--- config.mk ---
export PLATFORM = asap7
export DESIGN_NAME = led_frame_sched_flat
export DESIGN_NICKNAME = d
export VERILOG_FILES = /design/src/rtl/led_pkg.sv /design/src/rtl/led_frame_sched_if.sv /design/src/rtl/led_cycle_timer.sv /design/src/rtl/led_frame_sched.sv /design/src/flat_wrapper.sv
export SDC_FILE = /design/constraint.sdc
export NUM_CORES = 1
export LEC_CHECK = 0
export ABC_AREA = 1
export BUFFER_PORTS_ARGS = -buffer_cell BUFx2_ASAP7_75t_R
export CAP_MARGIN = 20
export CORE_MARGIN = 1
export CORE_UTILIZATION = 35
export CORNER = TC
export DETAILED_ROUTE_END_ITERATION = 8
export GPL_TIMING_DRIVEN = 0
export HOLD_SLACK_MARGIN = 8.0
export PLACE_DENSITY = 0.57
export SETUP_SLACK_MARGIN = 50.0
export SLEW_MARGIN = 0
export SYNTH_ARGS = -nofsm -noshare
export SYNTH_HDL_FRONTEND = slang
export SYNTH_SLANG_ARGS = --single-unit
--- constraint.sdc ---
# times in ps, capacitances in fF
create_clock -name clk -period 400 [get_ports clk]
set_input_delay 20 -clock clk [delete_from_list [all_inputs] [get_ports clk]]
set_output_delay 20 -clock clk [all_outputs]
set_load 1 [all_outputs]
--- src/rtl/led_pkg.sv ---
// Shared constants and types for the WS2812 frame scheduler and its serializer.
package led_pkg;

  localparam logic [7:0] ADDR_CTRL  = 8'hC2;
  localparam logic [7:0] ADDR_INDEX = 8'hC3;
  localparam logic [7:0] ADDR_G     = 8'hC4;
  localparam logic [7:0] ADDR_R     = 8'hC5;
  localparam logic [7:0] ADDR_B     = 8'hC6;
  localparam logic [7:0] ADDR_LEN   = 8'hC7;

  // Cycle counts at 50 MHz: 60 us latch gap, 20 ms refresh, 0.4/0.8 us high times.
  localparam int unsigned LED_RESET_CYC   = 3000;
  localparam int unsigned LED_REFRESH_CYC = 1_000_000;
  localparam int unsigned T0H_CYC         = 20;
  localparam int unsigned T1H_CYC         = 40;

  typedef enum logic [2:0] {
    IDLE,
    LOAD,
    SEND,
    DRAIN,
    GAP
  } state_t;

  typedef struct packed {
    logic [7:0] g;
    logic [7:0] r;
    logic [7:0] b;
  } pixel_t;

endpackage

--- src/rtl/led_frame_sched_if.sv ---
// Pixel stream between the frame scheduler (master) and the bit serializer (slave).
interface led_frame_sched_if;
  import led_pkg::*;

  logic   pix_valid;
  pixel_t pix_data;
  logic   pix_last;
  logic   pix_ready;
  logic   ser_busy;

  modport master (
    output pix_valid, pix_data, pix_last,
    input  pix_ready, ser_busy
  );

  modport slave (
    input  pix_valid, pix_data, pix_last,
    output pix_ready, ser_busy
  );

endinterface

--- src/rtl/led_cycle_timer.sv ---
// Free-running 0..CYC-1 counter with a terminal-count pulse; load or !en holds it at 0.
module led_cycle_timer #(
  parameter int unsigned CYC = 3000
) (
  input  logic clk,
  input  logic rst_n,
  input  logic load,
  input  logic en,
  output logic tc
);

  localparam int unsigned W = (CYC > 1) ? $clog2(CYC) : 1;
  localparam logic [W-1:0] LAST = W'(CYC - 1);

  logic [W-1:0] cnt;

  // NOTE: sequential state is assigned with <= so every register samples pre-edge values.
  always_ff @(posedge clk) begin
    if (!rst_n || load || !en) begin
      cnt <= '0;
    end else begin
      cnt <= (cnt == LAST) ? '0 : cnt + 1'b1;
    end
  end

  assign tc = en && !load && (cnt == LAST);

endmodule

--- src/rtl/led_frame_sched.sv ---
// WS2812 frame scheduler: SFR-written back buffer, snapshot to front buffer, pixel
// streaming over valid/ready, drain, latch gap, and an optional auto-refresh timer.
module led_frame_sched
  import led_pkg::*;
#(
  parameter int unsigned NUM_LEDS    = 8,
  parameter int unsigned RESET_CYC   = LED_RESET_CYC,
  parameter int unsigned REFRESH_CYC = LED_REFRESH_CYC
) (
  input  logic                     clk,
  input  logic                     rst_n,
  input  logic [7:0]               sfr_addr,
  input  logic [7:0]               controller_data_in,
  input  logic                     sfr_wr,
  led_frame_sched_if.master        pix,
  output logic                     busy,
  output logic                     frame_done
);

  localparam int unsigned IW = (NUM_LEDS > 1) ? $clog2(NUM_LEDS) : 1;
  localparam int unsigned LW = $clog2(NUM_LEDS + 1);
  localparam logic [IW-1:0] LAST_IDX = IW'(NUM_LEDS - 1);
  localparam logic [7:0]    MAX_LEN  = 8'(NUM_LEDS);
  localparam logic [LW-1:0] FULL_LEN = LW'(NUM_LEDS);

  state_t         state, state_next;
  pixel_t         back_buf  [NUM_LEDS];
  pixel_t         front_buf [NUM_LEDS];
  logic [7:0]     stage_g, stage_r;
  logic [IW-1:0]  wr_idx, rd_idx;
  logic [LW-1:0]  len;
  logic           auto_en, start_q, pending;
  logic           gap_tc, auto_tc;
  logic           ctrl_wr, is_last, accept;

  assign ctrl_wr = sfr_wr && (sfr_addr == ADDR_CTRL);
  assign is_last = (LW'(rd_idx) + LW'(1)) == len;
  assign accept  = (state == SEND) && pix.pix_ready;

  led_cycle_timer #(.CYC(RESET_CYC)) u_gap_timer (
    .clk   (clk),
    .rst_n (rst_n),
    .load  (state != GAP),
    .en    (state == GAP),
    .tc    (gap_tc)
  );

  led_cycle_timer #(.CYC(REFRESH_CYC)) u_refresh_timer (
    .clk   (clk),
    .rst_n (rst_n),
    .load  (!auto_en),
    .en    (auto_en),
    .tc    (auto_tc)
  );

  // SFR decode and back buffer; the back buffer stays writable in every state.
  always_ff @(posedge clk) begin
    if (!rst_n) begin
      stage_g <= '0;
      stage_r <= '0;
      wr_idx  <= '0;
      len     <= FULL_LEN;
      auto_en <= 1'b0;
      start_q <= 1'b0;
      // NOTE: pixel memories get an explicit reset because black-after-reset is visible behaviour.
      for (int i = 0; i < NUM_LEDS; i++) back_buf[i] <= '0;
    end else begin
      start_q <= (ctrl_wr && controller_data_in[0]) || auto_tc;
      if (sfr_wr) begin
        case (sfr_addr)
          ADDR_CTRL:  auto_en <= controller_data_in[1];
          ADDR_INDEX: wr_idx  <= IW'(controller_data_in % NUM_LEDS);
          ADDR_G:     stage_g <= controller_data_in;
          ADDR_R:     stage_r <= controller_data_in;
          ADDR_B: begin
            back_buf[wr_idx] <= '{g: stage_g, r: stage_r, b: controller_data_in};
            wr_idx           <= (wr_idx == LAST_IDX) ? '0 : wr_idx + 1'b1;
          end
          ADDR_LEN: begin
            if (controller_data_in == 8'd0 || controller_data_in > MAX_LEN) len <= FULL_LEN;
            else                                                              len <= LW'(controller_data_in);
          end
          default: ;
        endcase
      end
    end
  end

  always_ff @(posedge clk) begin
    if (!rst_n) state <= IDLE;
    else        state <= state_next;
  end

  // NOTE: next state gets a default before the case so no path infers a latch.
  always_comb begin
    state_next = state;
    case (state)
      IDLE:    if (start_q || pending) state_next = LOAD;
      LOAD:    state_next = SEND;
      SEND:    if (accept && is_last) state_next = DRAIN;
      DRAIN:   if (!pix.ser_busy) state_next = GAP;
      GAP:     if (gap_tc) state_next = IDLE;
      default: state_next = IDLE;
    endcase
  end

  // Front buffer snapshot, read pointer, one-deep start pending and the done pulse.
  always_ff @(posedge clk) begin
    if (!rst_n) begin
      rd_idx     <= '0;
      pending    <= 1'b0;
      frame_done <= 1'b0;
      for (int i = 0; i < NUM_LEDS; i++) front_buf[i] <= '0;
    end else begin
      frame_done <= (state == GAP) && gap_tc;
      if (state == IDLE) pending <= 1'b0;
      else if (start_q)  pending <= 1'b1;
      if (state == LOAD) begin
        front_buf <= back_buf;
        rd_idx    <= '0;
      end else if (accept && !is_last) begin
        rd_idx <= rd_idx + 1'b1;
      end
    end
  end

  assign pix.pix_valid = (state == SEND);
  assign pix.pix_data  = (state == SEND) ? front_buf[rd_idx] : '0;
  assign pix.pix_last  = (state == SEND) && is_last;
  assign busy          = (state != IDLE);

endmodule

--- src/flat_wrapper.sv ---
// flat-port wrapper written by rule: the top's interface ports become plain ports
module led_frame_sched_flat import led_pkg::*;
#(
  parameter int unsigned NUM_LEDS    = 8,
  parameter int unsigned RESET_CYC   = LED_RESET_CYC,
  parameter int unsigned REFRESH_CYC = LED_REFRESH_CYC
)
  (clk, rst_n, sfr_addr, controller_data_in, sfr_wr, busy, frame_done, pix_pix_valid, pix_pix_data, pix_pix_last, pix_pix_ready, pix_ser_busy);
  led_frame_sched_if pix_i ();
  input  logic clk;
  input  logic rst_n;
  input  logic [7:0] sfr_addr;
  input  logic [7:0] controller_data_in;
  input  logic sfr_wr;
  output logic busy;
  output logic frame_done;
  output wire logic [$bits(pix_i.pix_valid)-1:0] pix_pix_valid;
  output wire logic [$bits(pix_i.pix_data)-1:0] pix_pix_data;
  output wire logic [$bits(pix_i.pix_last)-1:0] pix_pix_last;
  input wire logic [$bits(pix_i.pix_ready)-1:0] pix_pix_ready;
  input wire logic [$bits(pix_i.ser_busy)-1:0] pix_ser_busy;
  assign pix_pix_valid = pix_i.pix_valid;
  assign pix_pix_data = pix_i.pix_data;
  assign pix_pix_last = pix_i.pix_last;
  assign pix_i.pix_ready = pix_pix_ready;
  assign pix_i.ser_busy = pix_ser_busy;
  led_frame_sched #(.NUM_LEDS(NUM_LEDS), .RESET_CYC(RESET_CYC), .REFRESH_CYC(REFRESH_CYC)) u_core (.clk(clk), .rst_n(rst_n), .sfr_addr(sfr_addr), .controller_data_in(controller_data_in), .sfr_wr(sfr_wr), .pix(pix_i), .busy(busy), .frame_done(frame_done));
endmodule
==> results.cfg, run 1 <==
[run_status]
status = finished, violations left
violations = negative setup slack

[synthesis]
ys_ff_latch = 449
syn-num-nets = 2334
synth_area_per_cell_um2 = 0.131
synth.area.top_cells = DFFHQNx1 43%, AOI21x1 15%, AO21x1 12%
synth_top_area_share_pct = 43.2
synth_cell_types = 33
netlist_instances = 2313
synth.largest_area_cell = DFFHQNx1
synth.cell_area_um2 = 303
ys_warn_count = 1
synth-seq-area-share_pct = 43.2

[global_route]
grt_max_degree = 24
grtUsageTotal_pct = 10.3
grt_pass1_vias = 19600
overflow = 0
grt_pass1_wl_um = 12400

[clock_tree]
clkLatencyLatePin_ps = 101
cts_sinks = 449
h-tree-depth = 1
clk_path_buf_depth = 3
cts.clk_slew.worst_paths_ps = 19
cts_tree = built
cts_buffers = 26
cts_root_buf = BUFx8

[critical_path]
cp.arrival_ps = 383
r2r_start = u_core.rd_idx[0]
timing.critical_path.to_type = primary output
cp.required_ps = 380
regToRegSetupSlack_ps = 63
startpoint = u_core.rd_idx[0]
critPathMaxFanout = 5
crit_type = reg2out
worstSetupStartpointType = flip-flop

[place]
dp_hpwl_um = 6370
routabilityCongestion = 0.604
place_area_um2 = 314
io_buffer_count = 47

[floorplan]
die_w_um = 31.4
num_rows = 108
initial_utilization_pct = 35.3
core_area_um2 = 857
die_y_um = 31.4
die_area_um2 = 987
ios = 49

[sta]
max_slew.worst_pin.slew_ps = 139
fmaxAchievable_mhz = 2480
finalSetupViolCount = 2
hold_violations = 0
period_share_pct = 101
worst_slack_ps = -3.19
rsz0062_at_grt = true
whs_ps = 14.1
clock_skew_ps = 10.8
tns_ps = -3.94
finalCriticalPeriod_ps = 403
drv_slew = 0
slew_headroom_pct = 56.4

[routing]
via_per_inst = 8.18
remaining_drc_errors = 0
wl_m3_um = 4100
antenna_left = 0
drtIter0Drc = 568
wl_m2_um = 3540
routedWlPerCell_um = 3.17
wl_m4_um = 947
vias = 22600
highest_layer = M5
drt_pre_antenna_iters = 4
routed_wl_um = 8770

[finish]
stdcell_area_um2 = 336
finalNetCount = 2495
diodes = 0
layout-drive-gt1-share_pct = 23.4
post-route-util_pct = 39.2
final_common_cell = DFFHQNx1
syn_to_final_growth_pct = 11.0
most-common-layout-cells = 449 x DFFHQNx1, 419 x AO21x1, 395 x AOI21x1, 262 x BUFx2, 224 x INVx1

[pwr]
powerDensity_nw_per_um2 = 12100
p_leak_nw = 317
peakVddDrop_uv = 4900
power_mw = 4.06

[worst_hold_path]
hold_path.class = in2reg
hp-start = sfr_addr[5]

[run]
maxCapViolCount = 0
layout make-up:
class | instances | area, um2
multi-input cells | 1419 | 146
clock buffers | 40 | 10.2
well taps | 271 | 7.90
flip-flops and latches | 449 | 131
plain buffers | 212 | 18.3
repair buffers | 133 | 11.2
fillers | 4099 | 520
clock inverters | 8 | 0.889
inverters | 233 | 10.4
critical path, cell delays in order (launching register included):
cell and delay (ps):
DFFHQNx1 59, BUFx3 26, INVx3 9, NOR2x2 18, BUFx6f 27, BUFx6f 20, NAND2x1 9, AND3x1 29
NAND2x1 15, OA211x2 42, BUFx3 22
logic make-up after synthesis:
family | after synthesis | share of synthesized area (%)
buf+inv | 445 | 8.70
compound gates | 986 | 34.4
xor+xnor | 7 | 0.371
simple gates | 426 | 13.3
flops | 449 | 43.2
sequential cells by signal (all words and copies together), names as in the netlist:
signal	count
u_core.auto_en	1
u_core.back_buf	192
u_core.frame_done	1
u_core.front_buf	192
u_core.len	4
u_core.pending	1
u_core.rd_idx	3
u_core.stage_g	8
u_core.stage_r	8
u_core.start_q	1
u_core.state	3
u_core.u_gap_timer.cnt	12
u_core.u_refresh_timer.cnt	20
u_core.wr_idx	3
layer usage:
| metal | GRT usage (%) | vias to the layer above |
|---|---|---|
| M7 | 0 | - |
| M6 | 0 | 0 |
| M5 | 1.40 | 0 |
| M4 | 2.67 | 95 |
| M3 | 20.4 | 1491 |
| M2 | 25.8 | 12800 |
| M1 | - | 8245 |
where the power goes:
part	internal, mW	total [mW]	leakage [nW]	switching (mW)
Clock	0.541	1.03	16.5	0.487
Combinational	0.480	1.13	201	0.647
Sequential	1.77	1.91	99.1	0.143
Total	2.79	4.06	317	1.28
stage by stage:
step	setup slack, ps	cells
after global placement	22.0	2631
after detailed placement	24.1	2631
after floorplan	118	2313
after CTS	0.891	2762
final	-3.19	2765
after global routing	-13.9	2765
synth_stat cells:
master / number
AND5x1: 1
OA21x2: 75
BUFx3: 12
OAI21x1: 24
NAND3x1: 10
DFFHQNx1: 449
INVx3: 1
INVx1: 226
NAND2x1: 83
AOI21x1: 395
OR4x1: 78
OR2x2: 2
AOI211x1: 16
XOR2x2: 5
BUFx2: 192
NOR2x2: 1
AOI221x1: 9
BUFx6f: 2
AND4x1: 10
NOR2x1: 54
NOR3x1: 5
AND3x1: 45
INVx2: 6
OA211x2: 24
AO221x1: 24
AND2x2: 50
BUFx4f: 6
OR3x1: 80
AO21x1: 419
NOR3x2: 1
XNOR2x2: 2
AND2x4: 1
NAND2x2: 5
what timing repair did:
item / in CTS / in global routing
pin swaps: 37 / 19
endpoints found under the setup margin: 26 / 45
cloned: 1 / 0
endpoints found under the hold margin: 49 / 0
resized for setup: 104 / 24
hold buffers: 64 / 0
setup buffers: 18 / 3
final timing paths:
| path | end | cells past startpoint |
|---|---|---|
| worst max-delay path | pix_pix_data[6] | 10 |
| worst min-delay path | u_core.auto_en | 6 |
| worst max register to register | u_core.state[0] | 14 |
| worst min register to register | u_core.front_buf[138] | 1 |
(Power assumes the default switching activity.)
==> run 2: changes to the inputs <==
--- a/config.mk
+++ b/config.mk
@@ -10,2 +10,3 @@
 export CAP_MARGIN = 20
+export CORE_ASPECT_RATIO = 1.25
 export CORE_MARGIN = 1
--- a/constraint.sdc
+++ b/constraint.sdc
@@ -4,2 +4,2 @@
 set_output_delay 20 -clock clk [all_outputs]
-set_load 1 [all_outputs]
+set_load 0.5 [all_outputs]
==> results.cfg, run 2 (same netlist as run 1, synthesis figures left out) <==
[run_status]
status = finished, final reports clean

[sta]
clock_skew_ps = 13.2
fmaxAchievable_mhz = 2580
tns_ps = 0
slew_headroom_pct = 49.6
max_slew.worst_pin.slew_ps = 161
worst_slack_ps = 12.7
finalSetupViolCount = 0
period_share_pct = 96.8
finalCriticalPeriod_ps = 387
drv_slew = 0
hold_violations = 0
rsz0062_at_grt = true

[routing]
via_per_inst = 8.00
wl_m3_um = 4610
routedWlPerCell_um = 3.16
routed_wl_um = 8840
vias = 22400
remaining_drc_errors = 0
wl_m4_um = 702
drtIter0Drc = 518
highest_layer = M5
drt_pre_antenna_iters = 4
antenna_left = 0
wl_m2_um = 3340

[finish]
largestRegisters = u_core.back_buf: 192 flops, u_core.front_buf: 192 flops, u_core.u_refresh_timer.cnt: 20 flops
stdcell_area_um2 = 336
diodes = 0
layout-drive-gt1-share_pct = 23.2
finalNetCount = 2494
syn_to_final_growth_pct = 10.9
post-route-util_pct = 39.2
most-common-layout-cells = 449 x DFFHQNx1, 419 x AO21x1, 395 x AOI21x1, 271 x BUFx2, 223 x INVx1
final_common_cell = DFFHQNx1
final_cells = 2795

[global_route]
grt_pass1_wl_um = 12500
grt_pass1_vias = 19800
overflow = 0
grt_max_degree = 25
grtUsageTotal_pct = 10.4

[place]
place_worst_setup_slack_ps = 48.7
dp_cells = 2663
io_buffer_count = 47
place_area_um2 = 315
routabilityCongestion = 0.595
dp_hpwl_um = 6500

[clock_tree]
cts_buffers = 25
cts_tree = built
clk_path_buf_depth = 3
cts.clk_slew.worst_paths_ps = 20
h-tree-depth = 1
cts_root_buf = BUFx8
clkLatencyLatePin_ps = 102
cts_sinks = 449

[pwr]
peakVddDrop_uv = 5300
p_leak_nw = 313
powerDensity_nw_per_um2 = 12000

[critical_path]
critPathSlowestCell = DFFHQNx1
worstSetupStartpointType = flip-flop
slowest_delay_ps = 59
critPathMaxFanout = 5
timing.critical_path.to_type = primary output
cp.arrival_ps = 367
crit_chain = BUFx3, INVx3, NOR2x2, BUFx6f, BUFx12f, AOI221x1, NAND2x1, OA211x2, BUFx2
crit_type = reg2out
cp.required_ps = 380

[run]
maxCapViolCount = 0

[floorplan]
core_area_um2 = 857
die_w_um = 28.3
initial_utilization_pct = 35.3
num_rows = 121
die_y_um = 34.9
die_area_um2 = 987
ios = 49

[worst_hold_path]
hold_path.class = in2reg
## run 2: cell types whose count changed in the layout (fill, tap and decap cells not counted), sizes merged
cell,previous run,this run
INV,240,238
CKINVDC,1,2
BUF,385,384
## run 2: worst max-delay path: cells and delay by family (launching register included)
| family | cells | cell delay, ps |
|---|---|---|
| compound gates | 2 | 69 |
| buf+inv | 5 | 100 |
| flops | 1 | 59 |
| simple gates | 2 | 32 |
## run 2: power by group
part	switching (mW)	leakage [nW]	internal (mW)
sequential	0.146	99.1	1.76
clock	0.489	15.7	0.509
combinational	0.645	199	0.469
total	1.28	313	2.74
## run 2: cell type report
class / count / area, um2
well taps: 303 / 8.84
inverters: 233 / 10.4
fillers: 4192 / 522
flip-flops and latches: 449 / 131
plain buffers: 212 / 18.0
repair buffers: 133 / 10.9
multi-input cells: 1419 / 146
clock inverters: 7 / 1.20
clock buffers: 39 / 9.61
## run 2: worst paths after layout
path	slack, ps	end	from	cells after the start
worst min-delay path	13	u_core.len[0]	sfr_wr	6
worst min register to register	45	u_core.front_buf[89]	u_core.back_buf[89]	1
worst max-delay path	13	pix_pix_data[20]	u_core.rd_idx[0]	9
worst max register to register	61	u_core.state[0]	u_core.rd_idx[0]	13
## run 2: stage by stage
stage | hold WS (ps) | power [mW]
after CTS | 9.37 | 4.02
after detailed placement | 52.7 | 3.02
final | 12.9 | 4.02
after floorplan | 28.5 | 2.80
after global routing | 8.66 | 4.11
after global placement | 51.7 | 3.01
## run 2: routing by layer
metal  vias up  global-route usage [%]
M7           -                       0
M6           0                       0
M5           0                    1.64
M4         102                    1.83
M3        1209                    22.9
M2       12800                    23.8
M1        8242                       -
## run 2: timing repair
action	CTS	global route
endpoints found under the hold margin	52	0
gates cloned	3	3
gates resized for setup	82	30
setup buffers	14	1
hold buffers	65	0
pin swaps	16	20
endpoints found under the setup margin	26	27
